The PDK used here is ASAP7 with modified .lib files: the timing, capacitance and power values were changed, while the .lef, .gds and wire RC files are unchanged. All results below are for the modified .lib, and differ from what the original PDK gives.

`src/rtl/fetch_request_if.sv`:
```
// Fetch-request bundle: downstream hold/redirect controls, the instruction-memory
// request/response channel and the {pc, instr} presentation to the fetch latch.
// The master side is the fetch request unit; the slave side is its environment.
interface fetch_request_if;
  logic        hold;
  logic        redirect;
  logic [31:0] redirect_pc;
  logic        imem_req;
  logic [31:0] imem_addr;
  logic        imem_gnt;
  logic        imem_rvalid;
  logic [31:0] imem_rdata;
  logic        readValid;
  logic [31:0] pc_out;
  logic [31:0] instr_out;

  modport master (
    input  hold, redirect, redirect_pc, imem_gnt, imem_rvalid, imem_rdata,
    output imem_req, imem_addr, readValid, pc_out, instr_out
  );

  modport slave (
    output hold, redirect, redirect_pc, imem_gnt, imem_rvalid, imem_rdata,
    input  imem_req, imem_addr, readValid, pc_out, instr_out
  );
endinterface

```
`src/rtl/fetch_request_unit.sv`:
```
// Fetch request unit: owns the PC, issues in-order instruction-memory reads under a
// credit limit, buffers responses with their PCs and presents the head entry to the
// fetch latch. Redirect flushes the buffer and squashes every outstanding read.
// Optional build macro FETCH_PERF_EN adds perf_fetched / perf_squashed / perf_stall.
module fetch_request_unit #(
  parameter logic [31:0] RESET_PC  = 32'h0000_0000,
  parameter int          BUF_DEPTH = 2
) (
  input  logic            clk,
  input  logic            rst,
  fetch_request_if.master bus
`ifdef FETCH_PERF_EN
  ,
  output logic [31:0]     perf_fetched,
  output logic [31:0]     perf_squashed,
  output logic [31:0]     perf_stall
`endif
);

  // Counters must hold 0..BUF_DEPTH inclusive; pointers index BUF_DEPTH slots.
  localparam int            CW       = $clog2(BUF_DEPTH + 1);
  localparam int            IW       = (BUF_DEPTH > 1) ? $clog2(BUF_DEPTH) : 1;
  localparam logic [CW:0]   CREDITS  = (CW + 1)'(BUF_DEPTH);
  localparam logic [IW-1:0] LAST_IDX = IW'(BUF_DEPTH - 1);

  logic [31:0]   pc;
  logic [CW-1:0] occ;        // valid entries in the response buffer
  logic [CW-1:0] inflight;   // granted reads not yet returned (incl. squashed ones)
  logic [CW-1:0] discard;    // returning reads still to be dropped after a redirect
  logic [IW-1:0] buf_head;
  logic [IW-1:0] buf_tail;
  logic [IW-1:0] pf_head;
  logic [IW-1:0] pf_tail;

  logic [31:0]   buf_pc    [BUF_DEPTH];
  logic [31:0]   buf_instr [BUF_DEPTH];
  logic [31:0]   pf_mem    [BUF_DEPTH];   // PCs of live (non-squashed) in-flight reads

  logic          rd_valid;
  logic          pop;
  logic          issue;
  logic          fire;
  logic          rsp;
  logic          rsp_drop;
  logic          rsp_keep;
  logic          push;
  logic [CW:0]   credit_used;

  function automatic logic [IW-1:0] ptr_inc(input logic [IW-1:0] p);
    return (p == LAST_IDX) ? '0 : p + IW'(1);
  endfunction

  // Handshake decode: credits, issue, response routing and head consumption.
  always_comb begin
    rd_valid    = ~rst & (occ != '0);
    pop         = rd_valid & ~bus.hold;
    // A slot popped this cycle is already free for the next read, which keeps a
    // one-cycle memory streaming at one instruction per cycle with two entries.
    credit_used = {1'b0, inflight} + {1'b0, occ} - {{CW{1'b0}}, pop};
    issue       = ~rst & ~bus.redirect & (credit_used < CREDITS);
    fire        = issue & bus.imem_gnt;
    // A response with nothing outstanding (e.g. left over from before reset) is ignored.
    rsp         = ~rst & bus.imem_rvalid & (inflight != '0);
    rsp_drop    = rsp & (discard != '0);
    rsp_keep    = rsp & (discard == '0);
    push        = rsp_keep & ~bus.redirect;
  end

  assign bus.imem_req  = issue;
  assign bus.imem_addr = pc;
  assign bus.readValid = rd_valid;
  assign bus.pc_out    = rd_valid ? buf_pc[buf_head]    : '0;
  assign bus.instr_out = rd_valid ? buf_instr[buf_head] : '0;

  // Control state: PC, credit counters and FIFO pointers; redirect outranks hold and issue.
  always_ff @(posedge clk) begin
    if (rst) begin
      pc       <= RESET_PC;
      occ      <= '0;
      inflight <= '0;
      discard  <= '0;
      buf_head <= '0;
      buf_tail <= '0;
      pf_head  <= '0;
      pf_tail  <= '0;
    end else begin
      inflight <= inflight + CW'(fire) - CW'(rsp);
      if (bus.redirect) begin
        pc       <= bus.redirect_pc;
        occ      <= '0;
        buf_head <= '0;
        buf_tail <= '0;
        pf_head  <= '0;
        pf_tail  <= '0;
        // Every read still outstanding after this cycle belongs to the old stream.
        discard  <= inflight - CW'(rsp);
      end else begin
        if (fire) begin
          pc      <= pc + 32'd4;
          pf_tail <= ptr_inc(pf_tail);
        end
        if (rsp_drop) discard  <= discard - CW'(1);
        if (rsp_keep) pf_head  <= ptr_inc(pf_head);
        if (push)     buf_tail <= ptr_inc(buf_tail);
        if (pop)      buf_head <= ptr_inc(buf_head);
        occ <= occ + CW'(push) - CW'(pop);
      end
    end
  end

  // Datapath storage: issued PCs and returned {pc, instr} pairs, no reset needed.
  always_ff @(posedge clk) begin
    if (fire) pf_mem[pf_tail] <= pc;
    if (push) begin
      buf_pc[buf_tail]    <= pf_mem[pf_head];
      buf_instr[buf_tail] <= bus.imem_rdata;
    end
  end

`ifdef FETCH_PERF_EN
  // Performance counters: consumed entries, squashed reads/entries, stalled cycles.
  always_ff @(posedge clk) begin
    if (rst) begin
      perf_fetched  <= '0;
      perf_squashed <= '0;
      perf_stall    <= '0;
    end else begin
      if (pop)             perf_fetched <= perf_fetched + 32'd1;
      if (rd_valid & bus.hold) perf_stall <= perf_stall + 32'd1;
      // On redirect: entries left in the buffer after this cycle's pop, plus any
      // response landing this cycle, are all thrown away.
      if (bus.redirect)    perf_squashed <= perf_squashed + 32'(occ) - 32'(pop) + 32'(rsp);
      else if (rsp_drop)   perf_squashed <= perf_squashed + 32'd1;
    end
  end
`endif

endmodule
```
`src/flat_wrapper.sv`:
```
// flat-port wrapper written by rule: the top's interface ports become plain ports
module fetch_request_unit_flat 
#(
  parameter logic [31:0] RESET_PC  = 32'h0000_0000,
  parameter int          BUF_DEPTH = 2
)
  (clk, rst, bus_hold, bus_redirect, bus_redirect_pc, bus_imem_gnt, bus_imem_rvalid, bus_imem_rdata, bus_imem_req, bus_imem_addr, bus_readValid, bus_pc_out, bus_instr_out);
  fetch_request_if bus_i ();
  input  logic clk;
  input  logic rst;
  input wire logic [$bits(bus_i.hold)-1:0] bus_hold;
  input wire logic [$bits(bus_i.redirect)-1:0] bus_redirect;
  input wire logic [$bits(bus_i.redirect_pc)-1:0] bus_redirect_pc;
  input wire logic [$bits(bus_i.imem_gnt)-1:0] bus_imem_gnt;
  input wire logic [$bits(bus_i.imem_rvalid)-1:0] bus_imem_rvalid;
  input wire logic [$bits(bus_i.imem_rdata)-1:0] bus_imem_rdata;
  output wire logic [$bits(bus_i.imem_req)-1:0] bus_imem_req;
  output wire logic [$bits(bus_i.imem_addr)-1:0] bus_imem_addr;
  output wire logic [$bits(bus_i.readValid)-1:0] bus_readValid;
  output wire logic [$bits(bus_i.pc_out)-1:0] bus_pc_out;
  output wire logic [$bits(bus_i.instr_out)-1:0] bus_instr_out;
  assign bus_i.hold = bus_hold;
  assign bus_i.redirect = bus_redirect;
  assign bus_i.redirect_pc = bus_redirect_pc;
  assign bus_i.imem_gnt = bus_imem_gnt;
  assign bus_i.imem_rvalid = bus_imem_rvalid;
  assign bus_i.imem_rdata = bus_imem_rdata;
  assign bus_imem_req = bus_i.imem_req;
  assign bus_imem_addr = bus_i.imem_addr;
  assign bus_readValid = bus_i.readValid;
  assign bus_pc_out = bus_i.pc_out;
  assign bus_instr_out = bus_i.instr_out;
  fetch_request_unit #(.RESET_PC(RESET_PC), .BUF_DEPTH(BUF_DEPTH)) u_core (.clk(clk), .rst(rst), .bus(bus_i));
endmodule
```
`config.mk`:
```
export PLATFORM = asap7
export DESIGN_NAME = fetch_request_unit_flat
export DESIGN_NICKNAME = d
export VERILOG_FILES = /design/src/rtl/fetch_request_if.sv /design/src/rtl/fetch_request_unit.sv /design/src/flat_wrapper.sv
export SDC_FILE = /design/constraint.sdc
export NUM_CORES = 1
export LEC_CHECK = 0
export BUFFER_PORTS_ARGS = -buffer_cell BUFx4_ASAP7_75t_R
export CORE_MARGIN = 2
export CORE_UTILIZATION = 55
export CORNER = TC
export CTS_BUF_LIST = BUFx2_ASAP7_75t_R BUFx4_ASAP7_75t_R BUFx8_ASAP7_75t_R
export CTS_CLUSTER_DIAMETER = 10
export DETAILED_ROUTE_END_ITERATION = 8
export PLACE_DENSITY_LB_ADDON = 0.08
export SLEW_MARGIN = 20
export SYNTH_ARGS = -nofsm -noshare
export SYNTH_HDL_FRONTEND = slang
export SYNTH_SLANG_ARGS = --single-unit
export TC_NLDM_LIB_FILES = /design/modified/asap7sc7p5t_AO_RVT_TT_nldm_211120.lib /design/modified/asap7sc7p5t_INVBUF_RVT_TT_nldm_220122.lib /design/modified/asap7sc7p5t_OA_RVT_TT_nldm_211120.lib /design/modified/asap7sc7p5t_SIMPLE_RVT_TT_nldm_211120.lib /design/modified/asap7sc7p5t_SEQ_RVT_TT_nldm_220123.lib
```
`constraint.sdc`:
```
# times in ps, capacitances in fF
create_clock -name clk -period 615 [get_ports clk]
set_input_delay 0 -clock clk [delete_from_list [all_inputs] [get_ports clk]]
set_output_delay 0 -clock clk [all_outputs]
set_load 0.5 [all_outputs]
```
`asap7_excerpts/config.mk`:
```
# Some lines of asap7/config.mk
# The design's config.mk overrides what is set with ?=.
export DONT_USE_CELLS          = *x1p*_ASAP7* *xp*_ASAP7*
export DONT_USE_CELLS          += SDF* ICG*
export MIN_ROUTING_LAYER       ?= M2
export MIN_CLK_ROUTING_LAYER   ?= M4
export MAX_ROUTING_LAYER       ?= M7
```
`asap7_excerpts/tech.lef`:
```
# Some lines of asap7/lef/asap7_tech_1x_201209.lef
LAYER M2
  TYPE ROUTING ;
  DIRECTION HORIZONTAL ;
  WIDTH 0.018 ;
  PITCH 0.045 0.036 ;
END M2
LAYER M3
  TYPE ROUTING ;
  DIRECTION VERTICAL ;
  PITCH 0.036 ;
  WIDTH 0.018 ;
END M3
LAYER M4
  TYPE ROUTING ;
  DIRECTION HORIZONTAL ;
  PITCH 0.048 ;
  WIDTH 0.024 ;
END M4
LAYER M5
  TYPE ROUTING ;
  DIRECTION VERTICAL ;
  PITCH 0.048 ;
  WIDTH 0.024 ;
END M5
LAYER M6
  TYPE ROUTING ;
  DIRECTION HORIZONTAL ;
  PITCH 0.064 ;
  WIDTH 0.032 ;
END M6
LAYER M7
  TYPE ROUTING ;
  DIRECTION VERTICAL ;
  PITCH 0.064 ;
  WIDTH 0.032 ;
  TYPE ROUTING ;
  DIRECTION VERTICAL ;
END M7
# Some lines of asap7/lef/asap7sc7p5t_28_R_1x_220121a.lef
SITE asap7sc7p5t
  CLASS CORE ;
  SIZE 0.054 BY 0.270 ;
END asap7sc7p5t
```
`asap7_excerpts/setRC.tcl`:
```
# Some lines of asap7/setRC.tcl
# Resistance in kohm and capacitance in fF, per um of wire. Final timing uses extracted values instead.
set_layer_rc -layer M2 -resistance 4.62311E-02 -capacitance 1.84542E-01
set_layer_rc -layer M3 -resistance 3.63251E-02 -capacitance 1.53955E-01
set_layer_rc -layer M4 -resistance 2.03083E-02 -capacitance 1.89434E-01
set_layer_rc -layer M5 -resistance 1.93005E-02 -capacitance 1.71593E-01
set_layer_rc -layer M6 -resistance 1.18619E-02 -capacitance 1.76146E-01
set_layer_rc -layer M7 -resistance 1.25311E-02 -capacitance 1.47030E-01
set_wire_rc -signal -resistance 3.23151E-02 -capacitance 1.73323E-01
set_wire_rc -clock -resistance 5.13971E-02 -capacitance 1.44549E-01
```
`asap7_excerpts/modified/cells.lib`:
```
/* modified .lib: these are not the original PDK's values */
/* Excerpt of the modified library that the flow read. Cells: for some kinds of gate, the type with
   the most total area after synthesis of the first run. Some cells of the worst setup path after
   layout of the first run are included. Some of that path's arcs have their delay table, with only
   the index points near the path's slews and loads. Further tables are examples, with their first
   few index points only. All files have the units and conditions of the first. Everything else is
   left out. */
/* /design/modified/asap7sc7p5t_AO_RVT_TT_nldm_211120.lib (modified) */
library (asap7sc7p5t_AO_RVT_TT_nldm_211120) {
  delay_model : table_lookup;
  capacitive_load_unit (1,ff);
  leakage_power_unit : "1pW";
  time_unit : "1ps";
  voltage_unit : "1V";
  input_threshold_pct_fall : 50;
  input_threshold_pct_rise : 50;
  nom_voltage : 0.7;
  output_threshold_pct_fall : 50;
  output_threshold_pct_rise : 50;
  slew_lower_threshold_pct_fall : 10;
  slew_lower_threshold_pct_rise : 10;
  slew_upper_threshold_pct_fall : 90;
  slew_upper_threshold_pct_rise : 90;
  lu_table_template (delay_template_7x7_x1) {
    variable_1 : input_net_transition;
    variable_2 : total_output_net_capacitance;
  }
  cell (AO21x1_ASAP7_75t_R) {
    area : 0.08748;
    leakage_power () {
      value : 121.333;
    }
    pin (Y) {
      direction : output;
      function : "(A1 * A2) + (B)";
      timing () {
        related_pin : "A1";
        timing_sense : positive_unate;
        timing_type : combinational;
        cell_rise (delay_template_7x7_x1) {
          index_1 ("5, 10");
          index_2 ("0.72, 1.44");
          values ( \
            "21.2039, 25.3657", \
            "22.6128, 26.7726" \
          );
        }
      }
    }
    pin (A1) {
      direction : input;
      capacitance : 0.539344;
      rise_capacitance : 0.539344;
      fall_capacitance : 0.531055;
    }
    pin (A2) {
      direction : input;
      capacitance : 0.552919;
      rise_capacitance : 0.552919;
      fall_capacitance : 0.552522;
    }
    pin (B) {
      direction : input;
      capacitance : 0.553615;
      rise_capacitance : 0.547575;
      fall_capacitance : 0.553615;
    }
  }
}
/* /design/modified/asap7sc7p5t_INVBUF_RVT_TT_nldm_220122.lib (modified) */
library (asap7sc7p5t_INVBUF_RVT_TT_nldm_211120) {
  lu_table_template (delay_template_7x7_x1) {
    variable_1 : input_net_transition;
    variable_2 : total_output_net_capacitance;
  }
  power_lut_template (power_template_7x7_x1) {
    variable_1 : input_transition_time;
    variable_2 : total_output_net_capacitance;
  }
  cell (BUFx2_ASAP7_75t_R) {
    area : 0.0729;
    leakage_power () {
      value : 270.123;
    }
    pin (Y) {
      direction : output;
      function : "A";
      internal_power () {
        related_pin : "A";
        rise_power (power_template_7x7_x1) {
          index_1 ("5, 10, 20");
          index_2 ("1.44, 2.88");
          values ( \
            "0.198124, 0.207599", \
            "0.193969, 0.202657", \
            "0.18532, 0.190866" \
          );
        }
      }
    }
    pin (A) {
      direction : input;
      capacitance : 0.432766;
      rise_capacitance : 0.432766;
      fall_capacitance : 0.432726;
    }
  }
  cell (BUFx6f_ASAP7_75t_R) {
    area : 0.1458;
    pin (Y) {
      direction : output;
      function : "A";
      timing () {
        related_pin : "A";
        timing_sense : positive_unate;
        timing_type : combinational;
        cell_fall (delay_template_7x7_x1) {
          index_1 ("20, 40");
          index_2 ("46.08, 92.16");
          values ( \
            "79.9558, 123.168", \
            "90.7158, 134.145" \
          );
        }
      }
    }
    pin (A) {
      direction : input;
      capacitance : 0.974325;
      rise_capacitance : 0.973369;
      fall_capacitance : 0.974325;
    }
  }
  cell (INVx1_ASAP7_75t_R) {
    area : 0.04374;
    leakage_power () {
      value : 58.321;
    }
    pin (Y) {
      direction : output;
      function : "!A";
      timing () {
        related_pin : "A";
        timing_sense : negative_unate;
        timing_type : combinational;
        cell_rise (delay_template_7x7_x1) {
          index_1 ("5, 10");
          index_2 ("0.72, 1.44");
          values ( \
            "7.73601, 11.0222", \
            "9.74328, 13.0098" \
          );
        }
      }
    }
    pin (A) {
      direction : input;
      capacitance : 0.452547;
      rise_capacitance : 0.452547;
      fall_capacitance : 0.452342;
    }
  }
}
/* /design/modified/asap7sc7p5t_OA_RVT_TT_nldm_211120.lib (modified) */
library (asap7sc7p5t_OA_RVT_TT_nldm_211120) {
  lu_table_template (delay_template_7x7_x1) {
    variable_1 : input_net_transition;
    variable_2 : total_output_net_capacitance;
  }
  cell (OA21x2_ASAP7_75t_R) {
    area : 0.10206;
    leakage_power () {
      value : 192.048;
    }
    pin (Y) {
      direction : output;
      function : "(A1 * B) + (A2 * B)";
      timing () {
        related_pin : "A2";
        timing_sense : positive_unate;
        timing_type : combinational;
        cell_fall (delay_template_7x7_x1) {
          index_1 ("160, 320");
          index_2 ("1.44, 2.88");
          values ( \
            "106.776, 114.483", \
            "138.67, 147.353" \
          );
        }
      }
    }
    pin (A1) {
      direction : input;
      capacitance : 0.410466;
      rise_capacitance : 0.404887;
      fall_capacitance : 0.410466;
    }
    pin (A2) {
      direction : input;
      capacitance : 0.432819;
      rise_capacitance : 0.432104;
      fall_capacitance : 0.432819;
    }
    pin (B) {
      direction : input;
      capacitance : 0.423764;
      rise_capacitance : 0.423764;
      fall_capacitance : 0.418182;
    }
  }
}
/* /design/modified/asap7sc7p5t_SIMPLE_RVT_TT_nldm_211120.lib (modified) */
library (asap7sc7p5t_SIMPLE_RVT_TT_nldm_211120) {
  lu_table_template (delay_template_7x7_x1) {
    variable_1 : input_net_transition;
    variable_2 : total_output_net_capacitance;
  }
  power_lut_template (power_template_7x7_x1) {
    variable_1 : input_transition_time;
    variable_2 : total_output_net_capacitance;
  }
  cell (AND3x1_ASAP7_75t_R) {
    area : 0.08748;
    leakage_power () {
      value : 127.965;
    }
    pin (Y) {
      direction : output;
      function : "(A * B * C)";
    }
    pin (A) {
      direction : input;
      capacitance : 0.60155;
      rise_capacitance : 0.600884;
      fall_capacitance : 0.60155;
    }
    pin (B) {
      direction : input;
      capacitance : 0.564075;
      rise_capacitance : 0.564075;
      fall_capacitance : 0.551923;
    }
    pin (C) {
      direction : input;
      capacitance : 0.563336;
      rise_capacitance : 0.563336;
      fall_capacitance : 0.550063;
    }
  }
  cell (AND4x1_ASAP7_75t_R) {
    area : 0.10206;
    pin (Y) {
      direction : output;
      function : "(A * B * C * D)";
      timing () {
        related_pin : "D";
        timing_sense : positive_unate;
        timing_type : combinational;
        cell_rise (delay_template_7x7_x1) {
          index_1 ("20, 40");
          index_2 ("1.44, 2.88, 5.76");
          values ( \
            "60.4684, 72.1188, 92.6229", \
            "64.9034, 76.5945, 97.1449" \
          );
        }
      }
    }
    pin (A) {
      direction : input;
      capacitance : 0.606512;
      rise_capacitance : 0.605332;
      fall_capacitance : 0.606512;
    }
    pin (B) {
      direction : input;
      capacitance : 0.563571;
      rise_capacitance : 0.563571;
      fall_capacitance : 0.551992;
    }
    pin (C) {
      direction : input;
      capacitance : 0.56029;
      rise_capacitance : 0.56029;
      fall_capacitance : 0.546812;
    }
    pin (D) {
      direction : input;
      capacitance : 0.579135;
      rise_capacitance : 0.579135;
      fall_capacitance : 0.565898;
    }
  }
  cell (NAND2x1_ASAP7_75t_R) {
    area : 0.08748;
    leakage_power () {
      value : 160.574;
    }
    pin (Y) {
      direction : output;
      function : "(!A) + (!B)";
      timing () {
        related_pin : "B";
        timing_sense : negative_unate;
        timing_type : combinational;
        cell_fall (delay_template_7x7_x1) {
          index_1 ("40, 80");
          index_2 ("1.44, 2.88, 5.76");
          values ( \
            "17.0682, 23.3988, 33.0822", \
            "21.6018, 30.3206, 43.4816" \
          );
        }
      }
      internal_power () {
        related_pin : "B";
        rise_power (power_template_7x7_x1) {
          index_1 ("5, 10");
          index_2 ("0.72, 1.44");
          values ( \
            "0.207468, 0.215721", \
            "0.199306, 0.205772" \
          );
        }
      }
    }
    pin (A) {
      direction : input;
      capacitance : 0.772343;
      rise_capacitance : 0.772343;
      fall_capacitance : 0.744097;
    }
    pin (B) {
      direction : input;
      capacitance : 0.772458;
      rise_capacitance : 0.771298;
      fall_capacitance : 0.772458;
    }
  }
  cell (NOR2x1_ASAP7_75t_R) {
    area : 0.08748;
    leakage_power () {
      value : 83.7041;
    }
    pin (Y) {
      direction : output;
      function : "(!A * !B)";
      timing () {
        related_pin : "A";
        timing_sense : negative_unate;
        timing_type : combinational;
        cell_rise (delay_template_7x7_x1) {
          index_1 ("5, 10, 20");
          index_2 ("0.72, 1.44");
          values ( \
            "14.9088, 19.4157", \
            "17.3242, 21.8666", \
            "21.159, 26.2137" \
          );
        }
      }
    }
    pin (A) {
      direction : input;
      capacitance : 1.01137;
      rise_capacitance : 0.97338;
      fall_capacitance : 1.01137;
    }
    pin (B) {
      direction : input;
      capacitance : 1.02735;
      rise_capacitance : 1.02735;
      fall_capacitance : 1.02486;
    }
  }
  cell (OR3x1_ASAP7_75t_R) {
    area : 0.08748;
    leakage_power () {
      value : 122.495;
    }
    pin (Y) {
      direction : output;
      function : "(A) + (B) + (C)";
      timing () {
        related_pin : "C";
        timing_sense : positive_unate;
        timing_type : combinational;
        cell_fall (delay_template_7x7_x1) {
          index_1 ("20, 40");
          index_2 ("1.44, 2.88");
          values ( \
            "39.2724, 45.9683", \
            "43.4797, 50.2219" \
          );
        }
      }
    }
    pin (A) {
      direction : input;
      capacitance : 0.550103;
      rise_capacitance : 0.550103;
      fall_capacitance : 0.548153;
    }
    pin (B) {
      direction : input;
      capacitance : 0.514348;
      rise_capacitance : 0.503821;
      fall_capacitance : 0.514348;
    }
    pin (C) {
      direction : input;
      capacitance : 0.514614;
      rise_capacitance : 0.503105;
      fall_capacitance : 0.514614;
    }
  }
  cell (XNOR2x2_ASAP7_75t_R) {
    area : 0.16038;
    leakage_power () {
      value : 477.805;
    }
    pin (Y) {
      direction : output;
      function : "(A * B) + (!A * !B)";
      timing () {
        related_pin : "A";
        timing_sense : positive_unate;
        timing_type : combinational;
        when : "B";
        cell_rise (delay_template_7x7_x1) {
          index_1 ("5, 10");
          index_2 ("1.44, 2.88");
          values ( \
            "23.6847, 27.6819", \
            "24.9335, 28.9302" \
          );
        }
      }
    }
    pin (A) {
      direction : input;
      capacitance : 0.710038;
      rise_capacitance : 0.706927;
      fall_capacitance : 0.710038;
    }
    pin (B) {
      direction : input;
      capacitance : 0.686454;
      rise_capacitance : 0.686454;
      fall_capacitance : 0.610112;
    }
  }
}
/* /design/modified/asap7sc7p5t_SEQ_RVT_TT_nldm_220123.lib (modified) */
library (asap7sc7p5t_SEQ_RVT_TT_nldm_220123) {
  lu_table_template (delay_template_7x7) {
    variable_1 : input_net_transition;
    variable_2 : total_output_net_capacitance;
  }
  power_lut_template (passive_power_template_7x1) {
    variable_1 : input_transition_time;
  }
  cell (DFFHQNx1_ASAP7_75t_R) {
    area : 0.2916;
    leakage_power () {
      value : 275.684;
    }
    pin (QN) {
      direction : output;
      function : "IQN";
      timing () {
        related_pin : "CLK";
        timing_sense : non_unate;
        timing_type : rising_edge;
        cell_fall (delay_template_7x7) {
          index_1 ("10, 20, 40, 80");
          index_2 ("0.72, 1.44");
          values ( \
            "83.4295, 92.6887", \
            "89.2199, 98.4817", \
            "99.1984, 108.446", \
            "112.841, 122.14" \
          );
        }
      }
    }
    pin (CLK) {
      direction : input;
      capacitance : 0.327568;
      rise_capacitance : 0.327382;
      fall_capacitance : 0.327568;
      internal_power () {
        when : "(!D * !QN)";
        fall_power (passive_power_template_7x1) {
          index_1 ("5, 10");
          values ( \
            "0.849279, 0.844199" \
          );
        }
      }
    }
    pin (D) {
      direction : input;
      capacitance : 0.385587;
      rise_capacitance : 0.385587;
      fall_capacitance : 0.383437;
    }
    ff (IQN,IQNN) {
      clocked_on : "CLK";
      next_state : "!D";
    }
  }
}
```
(results with the modified .lib)
# The excerpt's cells in the synthesized netlist of the first run
# synth_cells_by_type
cell	count	total_area_um2
DFFHQNx1	236	68.818
NAND2x1	205	17.933
BUFx2	226	16.475
OA21x2	151	15.411
NOR2x1	92	8.048
AO21x1	84	7.348
INVx1	145	6.342
AND3x1	48	4.199
BUFx6f	16	2.333
OR3x1	22	1.925
XNOR2x2	4	0.642
AND4x1	4	0.408
other types (22)	247	27.644
all cells	1480	177.526

# Worst setup path after layout of the first run, arc by arc
# Loads are pin plus wire capacitance. Wire resistance can move a delay away from a plain table lookup.
# layout_path_start
kind	register -> register
launch_clk_at_ps	174.2
# layout_path_arcs
cell	pins	edge_in_out	input_wire_delay_ps	input_slew_ps	load_fF	cell_delay_ps	t_out_ps
DFFHQNx1	CLK->QN	rise->fall	0.0	25.8	1.03	96.1	270.3
BUFx3	A->Y	fall->fall	0.1	37.5	3.96	53.3	323.7
NAND2x1	B->Y	fall->rise	0.3	25.1	1.43	18.3	342.3
AND4x1	D->Y	rise->rise	0.1	31.3	2.86	74.4	416.8
NAND2x1	B->Y	rise->fall	0.3	56.2	2.88	26.1	443.1
OR3x1	C->Y	fall->fall	0.2	31.8	1.62	42.5	485.9
BUFx6f	A->Y	fall->fall	0.1	23.9	66.52	78.0	564.0
OA21x2	A2->Y	fall->fall	45.3	206.2	0.54	111.0	720.3
BUFx2	A->Y	fall->fall	0.0	28.7	0.49	42.1	762.5
# layout_capture
arrival_time_ps	762.5
required_ps	778.4
path_slack_ps	15.9

(results with the modified .lib)
==> results of run 1 <==
-- cell type report --
| class | count | area [um^2] |
|---|---|---|
| clock buffers | 50 | 7.30 |
| clock inverters | 3 | 0.190 |
| fillers | 1651 | 103 |
| inverters | 145 | 6.34 |
| multi-input cells | 804 | 78.7 |
| flip-flops and latches | 236 | 68.9 |
| well taps | 130 | 3.79 |
| repair buffers | 535 | 45.8 |
-- sequential cells by signal (all words and copies together) (netlist names), named ones only --
register              cells
u_core.discard            2
u_core.pf_tail            1
u_core.inflight           2
u_core.buf_head           1
u_core.pf_mem            64
u_core.occ                2
u_core.buf_pc            64
u_core.buf_instr         64
u_core.bus.imem_addr     32
u_core.pf_head            1
u_core.buf_tail           1
-- power breakdown --
part / switching (W) / total (W) / internal (W)
clock: 0.000126 / 0.000376 / 0.000251
combinational: 0.0000785 / 0.000304 / 0.000225
sequential: 0.0000475 / 0.000880 / 0.000832
total: 0.000252 / 0.00156 / 0.00131
-- through the flow --
step | power [W] | std cells
final | 0.00156 | 1903
after global routing | 0.00160 | 1903
after CTS | 0.00156 | 1900
after detailed placement | 0.00117 | 1529
after global placement | 0.00116 | 1529
after floorplan | 0.00115 | 1480
-- kinds of logic after synthesis --
family          after synthesis  share of synthesized area
buf+inv                     442                      0.170
simple gates                404                      0.203
xor+xnor                      5                    0.00452
flops                       236                      0.388
compound gates              393                      0.234
-- Yosys cell counts --
cell type and n:
AND2x4 1, BUFx2 226, BUFx3 50, AOI211x1 2, XOR2x2 1, OR4x1 10
BUFx6f 16, OA211x2 73, BUFx4f 4, INVx1 145, OR3x2 1, BUFx12f 1
OAI21x1 4, AND5x1 3, AO21x1 84, NAND2x1 205, OA21x2 151, NOR2x1 92
AO22x1 16, OA33x2 1, AO221x1 1, AOI21x1 42, OR5x1 2, AND2x2 8
AND4x1 4, AO33x2 1, OR2x2 4, AO32x1 18, AND3x1 48, DFFHQNx1 236
OR3x1 22, NOR2x2 2, NOR3x1 2, XNOR2x2 4
-- path summary, 6_finish.rpt --
check	endpoint	slack, ps	startpoint
worst max-delay path	u_core.buf_instr[1][11]	16	u_core.inflight[0]
worst min-delay path	u_core.bus.imem_addr[5]	10	bus_redirect_pc[5]
worst max register to register	u_core.buf_instr[1][11]	16	u_core.inflight[0]
worst min register to register	u_core.pf_mem[0][3]	92	u_core.pf_mem[0][3]
-- cell usage in the layout (no fill, tap or decap), types with 2 or more instances in the layout --
cell / instances
BUFx4f: 2
BUFx3: 33
OR5x1: 2
OR2x2: 4
INVx1: 145
OA21x2: 151
BUFx4: 170
XNOR2x2: 4
NOR2x2: 2
AO22x1: 16
AO21x1: 84
INVx2: 2
AND4x1: 4
BUFx8: 35
OA211x2: 73
AO32x1: 18
OAI21x1: 4
BUFx2: 327
NOR3x1: 2
AND2x2: 8
DFFHQNx1: 233
NOR2x1: 92
AOI21x1: 44
OR4x1: 10
DFFHQNx3: 2
AOI211x1: 2
AND3x1: 48
BUFx6f: 18
OR3x1: 22
AND5x1: 3
NAND2x1: 205
-- metal layers --
layer / vias up / share of wire / GRT usage
M2: 6821 / 0.41 / 0.217
M7: - / 0 / 0
M3: 650 / 0.46 / 0.176
M1: 5208 / - / -
M4: 101 / 0.11 / 0.0349
M5: 0 / 0.023 / 0.0153
M6: 0 / 0 / 0
-- worst max-delay path: cells and delay by family (launching register included) --
family | cells | cell delay (ps)
compound gates | 1 | 111
buf+inv | 3 | 173
flops | 1 | 96
simple gates | 4 | 161
-- timing repair --
item | 4_1_cts | 5_1_grt
setup buffers | 1 | 1
resized for setup | 6 | 7
pin swaps | 1 | 1
endpoints found under the setup margin | 64 | 57
hold buffers | 315 | 0
hold endpoints to repair | 115 | 0
gates cloned | 2 | 2
==> results.py, run 1 <==
metrics = {
    "cells_and_area": {
        "stdcell_area_um2": 211,
        "drive_gt1_frac": 0.473,
        "post-route-util": 0.673,
        "area_growth_pct": 18.8,
        "num_antenna_cells": 0,
        "nets": 1821,
    },
    "global_route": {
        "first_global_vias": 11800,
        "grt.total_usage": 0.0911,
        "grt_start_max_net_pins": 87,
        "overflow": 0,
        "grt_pass1_wl_um": 5930,
    },
    "timing": {
        "setup_viol": 0,
        "period_share": 0.974,
        "period_needed_ps": 599,
        "fin_hold_ws_ps": 10.2,
        "slew_violations": 0,
        "finalHoldViolCount": 0,
        "worst_slack_ps": 15.9,
        "fmax_mhz": 1670,
        "clock_skew_ps": 10.7,
        "tightest_slew_ps": 238,
        "slew_headroom": 0.257,
        "rsz0062_at_grt": "false",
        "timing.setup.tns_ps": 0,
    },
    "place": {
        "placed_area_um2": 179,
        "hpwl_um": 2350,
        "place_congestion": 0.543,
        "dpl_worst_slack_ps": 59.5,
        "port_buffers": 167,
    },
    "clock_network": {
        "clk_path_buf_depth": 3,
        "clock_sinks": 236,
        "htree_levels": 1,
        "clk_pin_slew_ps": 26,
        "cts_tree": "built",
        "cts_made_buffers": 29,
        "clk_latency_ps": 174,
        "clk_root_buffer_cell": "BUFx4",
    },
    "pwr": {
        "leakage_nw": 312,
        "p_per_area_nw_per_um2": 7390,
        "irDropWorstVdd_uv": 2060,
    },
    "yosys": {
        "syn_area_per_cell_um2": 0.120,
        "ys_seq_elements": 236,
        "syn-cell-area_um2": 178,
        "synth_top_cell_by_area": "DFFHQNx1",
        "ys_warn_count": 1,
        "synth_area_leaders": "DFFHQNx1 39%, NAND2x1 10%, BUFx2 9.3%",
        "synth.distinct_cells": 34,
        "syn_nets": 1550,
        "synthCells": 1480,
        "ys_seq_area_frac": 0.388,
        "synth_top_area_frac": 0.388,
    },
    "setup_path": {
        "crit_top_cell": "NAND2x1",
        "crit_chain": "BUFx3, NAND2x1, AND4x1, NAND2x1, OR3x1, BUFx6f, OA21x2, BUFx2",
        "worst-path-max-fanout": 86,
        "start_kind": "flip-flop",
        "rr_worst_depth": 8,
        "crit_arrival_ps": 763,
        "max_stage_delay_ps": 111,
        "slowest_stage": "OA21x2",
        "endpoint_kind": "flip-flop",
        "cp.required_ps": 778,
        "path_class": "flip-flop to flip-flop",
    },
    "run_status": {
        "status": "finished clean",
    },
    "detailed_routing": {
        "vias_per_cell": 6.72,
        "wl_m3_um": 1710,
        "antenna_left": 0,
        "firstDrtPassIters": 4,
        "drc": 0,
        "wl_per_cell_um": 1.97,
        "wirelength_um": 3750,
        "vias": 12800,
        "dr_wl_m4_um": 416,
        "drt_iter0_drc": 207,
        "drt-m2-wl_um": 1540,
    },
    "die": {
        "initial_core_util": 0.566,
        "die_y_um": 22.0,
        "die_x_um": 22.0,
        "core_um2": 314,
        "die-area_um2": 482,
        "core.rowCount": 65,
        "pin_count": 168,
    },
    "min_path": {
        "min_path_cells": 7,
        "hp-class": "input port to flip-flop",
    },
    "flow_run": {
        "maxCapViolCount": 0,
    },
}
(Power assumes the default switching activity.)
==> run 2: changes to the inputs <==
- clock period: 615 -> 600 ps (I/O delays scaled with it)
(results with the modified .lib)
==> run 2 against run 1 <==
Net effect: clock power down 6.1%; via count up 1.1%; die area unchanged; fmax up 2.4%; global-route usage up 0.15 points; setup slack worse by 0.72 ps.
==> results.py, run 2 (synthesis gave the netlist of run 1 again) <==
metrics = {
    "run_status": {
        "status": "finished clean",
    },
    "setup_path": {
        "crit_chain": "BUFx3, NAND2x1, AND4x1, NAND2x1, OR3x1, BUFx10, NAND2x1, OA21x2, BUFx2",
        "worst-path-max-fanout": 82,
        "path_class": "flip-flop to flip-flop",
        "critPathLaunch": "u_core.inflight[0]",
        "endpoint_kind": "flip-flop",
        "cp.required_ps": 751,
        "max_stage_delay_ps": 97,
        "crit_family": "simple AND/OR/NAND/NOR gates",
        "start_kind": "flip-flop",
        "slowest_stage": "DFFHQNx1",
        "r2r_slack_ps": 15,
        "critPathBufInv": 3,
        "rr_worst_depth": 9,
        "crit_top_cell": "NAND2x1",
        "timing.rr.start": "u_core.inflight[0]",
        "crit_cells": 9,
        "reg2reg_to": "u_core.buf_instr[1][11]",
        "crit_arrival_ps": 736,
    },
    "detailed_routing": {
        "wirelength_um": 3820,
        "firstDrtPassIters": 4,
        "vias_per_cell": 6.73,
        "drt_iter0_drc": 291,
        "antenna_left": 0,
        "dr_wl_m4_um": 410,
        "wl_m3_um": 1770,
        "drt-m2-wl_um": 1570,
        "drc": 0,
        "vias": 12900,
        "wl_per_cell_um": 1.99,
    },
    "timing": {
        "setup_viol": 0,
        "slew_headroom": 0.342,
        "worst_slack_ps": 15.2,
        "tightest_slew_ps": 210,
        "period_needed_ps": 585,
        "finalHoldViolCount": 0,
        "timing.setup.tns_ps": 0,
        "clock_skew_ps": 11.2,
        "period_share": 0.975,
        "fmax_mhz": 1710,
        "slew_violations": 0,
        "rsz0062_at_grt": "true",
    },
    "cells_and_area": {
        "layout_common_cells": "333 x BUFx2, 233 x DFFHQNx1, 205 x NAND2x1",
        "reg_top3": "u_core.buf_instr (64), u_core.buf_pc (64), u_core.pf_mem (64)",
        "stdcell_area_um2": 213,
        "drive_gt1_frac": 0.477,
        "nets": 1844,
        "fillers": 1594,
        "num_antenna_cells": 0,
        "post-route-util": 0.680,
        "layout_commonest_cell": "BUFx2",
        "area_growth_pct": 20.1,
    },
    "die": {
        "core.rowCount": 65,
        "initial_core_util": 0.566,
        "die_x_um": 22.0,
        "die_y_um": 22.0,
        "pin_count": 168,
        "core_um2": 314,
        "die-area_um2": 482,
    },
    "clock_network": {
        "htree_levels": 1,
        "clk_root_buffer_cell": "BUFx4",
        "cts_made_buffers": 29,
        "clock_sinks": 236,
        "clk_latency_ps": 175,
        "clk_path_buf_depth": 3,
        "clk_pin_slew_ps": 25,
        "cts_tree": "built",
    },
    "global_route": {
        "first_global_vias": 11700,
        "grt.total_usage": 0.0926,
        "overflow": 0,
        "grt_pass1_wl_um": 5970,
        "grt_start_max_net_pins": 83,
    },
    "min_path": {
        "min_path_cells": 8,
        "hp-class": "input port to flip-flop",
        "holdPathEnd": "u_core.buf_instr[0][11]",
        "min_from": "bus_imem_rdata[11]",
    },
    "pwr": {
        "seqPwrFrac": 0.577,
        "power.share.clock": 0.226,
        "internal_power_w": 0.00131,
        "irDropWorstVdd_uv": 2040,
        "p_sw_frac": 0.163,
        "power_frac_comb": 0.197,
        "leakage_nw": 322,
        "power_switching_w": 0.000254,
        "p_per_area_nw_per_um2": 7320,
        "totalPowerFinal_w": 0.00156,
    },
    "place": {
        "placed_area_um2": 180,
        "hpwl_um": 2360,
        "dpl_worst_slack_ps": 21.1,
        "port_buffers": 167,
        "place_congestion": 0.545,
    },
    "flow_run": {
        "maxCapViolCount": 0,
    },
}
## run 2: cell count changes in the layout (fill, tap and decap cells not counted)
| cell | delta |
|---|---|
| BUFx4 | -34 |
| BUFx8 | -5 |
| BUFx2 | +6 |
| INVx3 | -1 |
| BUFx6f | +9 |
| BUFx3 | +6 |
| AOI21x1 | +1 |
| BUFx4f | +35 |
| BUFx10 | +1 |
## run 2: power by group through the flow
stage / Combinational, W / Sequential [W] / Clock (W)
5_1_grt: 0.000322 / 0.000905 / 0.000374
3_5_place_dp: 0.000265 / 0.000931 / 0
3_3_place_gp: 0.000263 / 0.000931 / 0
4_1_cts: 0.000305 / 0.000901 / 0.000357
2_1_floorplan: 0.000253 / 0.000924 / 0
6_report: 0.000308 / 0.000901 / 0.000353
## run 2: final cells by class
cell class | count | area (um^2) | area share
Clock inverter | 2 | 0.117 | 0.000547
Clock buffer | 46 | 6.50 | 0.0305
Sequential cell | 236 | 68.9 | 0.323
Timing Repair Buffer | 557 | 48.8 | 0.229
Inverter | 145 | 6.34 | 0.0297
Multi-Input combinational cell | 805 | 78.8 | 0.370
Tap cell | 130 | 3.79 | 0.0178
## run 2: worst max-delay path by stage
| stage | slack (ps) | end |
|---|---|---|
| after floorplan | 43 | u_core.pf_mem[1][14] |
| after global placement | 23 | u_core.bus.imem_addr[26] |
| after detailed placement | 21 | u_core.bus.imem_addr[26] |
| after CTS | 5 | bus_pc_out[21] |
| after global routing | -5 | bus_imem_req |
| final | 15 | u_core.buf_instr[1][11] |
## run 2: metrics by stage
| step | hold WS (ps) | instances |
|---|---|---|
| after floorplan | 2.89 | 1480 |
| after global placement | 49.5 | 1532 |
| after detailed placement | 48.4 | 1532 |
| after CTS | 0.367 | 1902 |
| after global routing | 0.797 | 1921 |
| final | 12.8 | 1921 |
## run 2: worst register-to-register path, stage by stage (launching register included)
cell and delay [ps]:
DFFHQNx1 97, BUFx3 55, NAND2x1 18, AND4x1 74, NAND2x1 26, OR3x1 47, BUFx10 67, NAND2x1 91
OA21x2 51, BUFx2 38
## run 2: what timing repair did
item | CTS | global route
hold buffers | 312 | 8
setup buffers | 3 | 9
resized for setup | 15 | 47
pin swaps | 1 | 28
endpoints found under the setup margin | 64 | 53
hold endpoints to repair | 117 | 8
gates cloned | 7 | 2
## run 2: metal layers
layer / GRT usage / part of all wire
M7: 0 / 0
M6: 0 / 0
M5: 0.0125 / 0.019
M4: 0.0357 / 0.11
M3: 0.184 / 0.46
M2: 0.216 / 0.41
==> run 3: changes to the inputs <==
- REMOVE_ABC_BUFFERS: unset -> 1
(results with the modified .lib)
==> run 3 against run 2 <==
Net effect: cell area fell by 0.62%; die area did not move; via count fell by 0.25%; critical path type is now flip-flop to output port; final cell count barely moved; largest cell class unchanged; sequential power barely moved; worst hold slack got worse by 0.19 ps; sequential share of layout area rose by 0.20 points; global-route usage fell by 0.075 points.
==> results.py, run 3 (synthesis gave the netlist of run 1 again) <==
metrics = {
    "timing": {
        "finalHoldViolCount": 0,
        "slew_headroom": 0.458,
        "timing.setup.tns_ps": 0,
        "period_share": 0.969,
        "period_needed_ps": 581,
        "rsz0062_at_grt": "true",
        "fmax_mhz": 1720,
        "setup_viol": 0,
        "clock_skew_ps": 11.5,
        "slew_violations": 0,
        "worst_slack_ps": 18.6,
        "tightest_slew_ps": 173,
    },
    "place": {
        "dpl_worst_slack_ps": 53.2,
        "port_buffers": 167,
        "hpwl_um": 2450,
        "dp_cells": 1531,
        "place_congestion": 0.568,
        "placed_area_um2": 180,
    },
    "pwr": {
        "p_per_area_nw_per_um2": 7380,
        "totalPowerFinal_w": 0.00156,
        "leakage_nw": 316,
        "irDropWorstVdd_uv": 2060,
    },
    "die": {
        "die_x_um": 22.0,
        "pin_count": 168,
        "die_y_um": 22.0,
        "die-area_um2": 482,
        "initial_core_util": 0.566,
        "core_um2": 314,
        "core.rowCount": 65,
    },
    "detailed_routing": {
        "vias_per_cell": 6.71,
        "firstDrtPassIters": 4,
        "drt_iter0_drc": 247,
        "wirelength_um": 3780,
        "dr_wl_m4_um": 376,
        "antenna_left": 0,
        "wl_per_cell_um": 1.97,
        "drt-m2-wl_um": 1530,
        "wl_m3_um": 1770,
        "drc": 0,
        "vias": 12900,
    },
    "clock_network": {
        "cts_tree": "built",
        "clk_latency_ps": 176,
        "htree_levels": 1,
        "clk_pin_slew_ps": 26,
        "cts_made_buffers": 29,
        "clk_root_buffer_cell": "BUFx4",
        "clk_path_buf_depth": 3,
        "clock_sinks": 236,
    },
    "min_path": {
        "hp-class": "input port to flip-flop",
        "min_path_cells": 7,
    },
    "cells_and_area": {
        "layout_common_cells": "354 x BUFx2, 233 x DFFHQNx1, 205 x NAND2x1",
        "layout_commonest_cell": "BUFx2",
        "stdcell_area_um2": 212,
        "drive_gt1_frac": 0.479,
        "num_antenna_cells": 0,
        "area_growth_pct": 19.4,
        "final_cells": 1922,
        "nets": 1842,
        "reg_top3": "u_core.buf_instr (64), u_core.buf_pc (64), u_core.pf_mem (64)",
    },
    "run_status": {
        "status": "finished clean",
    },
    "global_route": {
        "grt_start_max_net_pins": 59,
        "grt.total_usage": 0.0918,
        "overflow": 0,
        "grt_pass1_wl_um": 5940,
        "first_global_vias": 11800,
    },
    "flow_run": {
        "maxCapViolCount": 0,
    },
    "setup_path": {
        "cp.required_ps": 600,
        "crit_arrival_ps": 581,
        "worst-path-max-fanout": 28,
        "path_class": "flip-flop to output port",
        "rr_worst_depth": 9,
        "start_kind": "flip-flop",
        "endpoint_kind": "output port",
    },
}
## run 3: cell count changes in the layout (fill, tap and decap cells not counted), sizes merged
| cell | previous run | this run |
|---|---|---|
| BUF | 603 | 608 |
| AOI21 | 45 | 42 |
| INV | 147 | 146 |
## run 3: routing by layer
layer  share of wire  track usage
M7                 0     0.000117
M6                 0            0
M5             0.029       0.0171
M4             0.099       0.0292
M3              0.47        0.184
M2              0.40        0.215
## run 3: area by class of cell
type / instances / area [um^2]
fillers: 1628 / 102
multi-input cells: 802 / 78.5
flip-flops and latches: 236 / 68.9
repair buffers: 558 / 47.6
clock buffers: 50 / 6.79
inverters: 145 / 6.34
well taps: 130 / 3.79
clock inverters: 1 / 0.0583
## run 3: critical path, cell delays in order, from the launching register on
cell and delay, ps:
DFFHQNx3 166, BUFx12f 70, OA211x2 97, BUFx4 53
## run 3: repair_timing
item                                   in CTS  in global routing
setup endpoints to repair                  64                 69
hold buffers                              319                 18
pin swaps                                   2                  4
resized for setup                           6                  9
setup buffers                               1                  2
endpoints found under the hold margin     125                 19
## run 3: worst paths after layout
kind                                            from                  endpoint  slack [ps]
worst max-delay path                       flip-flop         bus_instr_out[20]          19
worst max register to register    u_core.inflight[0]  u_core.bus.imem_addr[30]          22
worst min register to register  u_core.pf_mem[0][10]      u_core.pf_mem[0][10]          93
worst min-delay path             bus_redirect_pc[24]  u_core.bus.imem_addr[24]          13
## run 3: metrics by stage
stage / hold WS (ps) / utilization
floorplan: -11.9 / -
CTS: -88.9 / 0.669
finish: 12.6 / 0.676
global route: 1.07 / 0.676
detailed placement: 50.0 / 0.572
global placement: 49.6 / 0.572
## run 3: power breakdown
group / total [W] / switching, W / leakage [nW] / internal (W)
Combinational: 0.000303 / 0.0000780 / 236 / 0.000225
Sequential: 0.000902 / 0.0000491 / 63.4 / 0.000853
Clock: 0.000360 / 0.000126 / 17.2 / 0.000233
Total: 0.00156 / 0.000253 / 316 / 0.00131
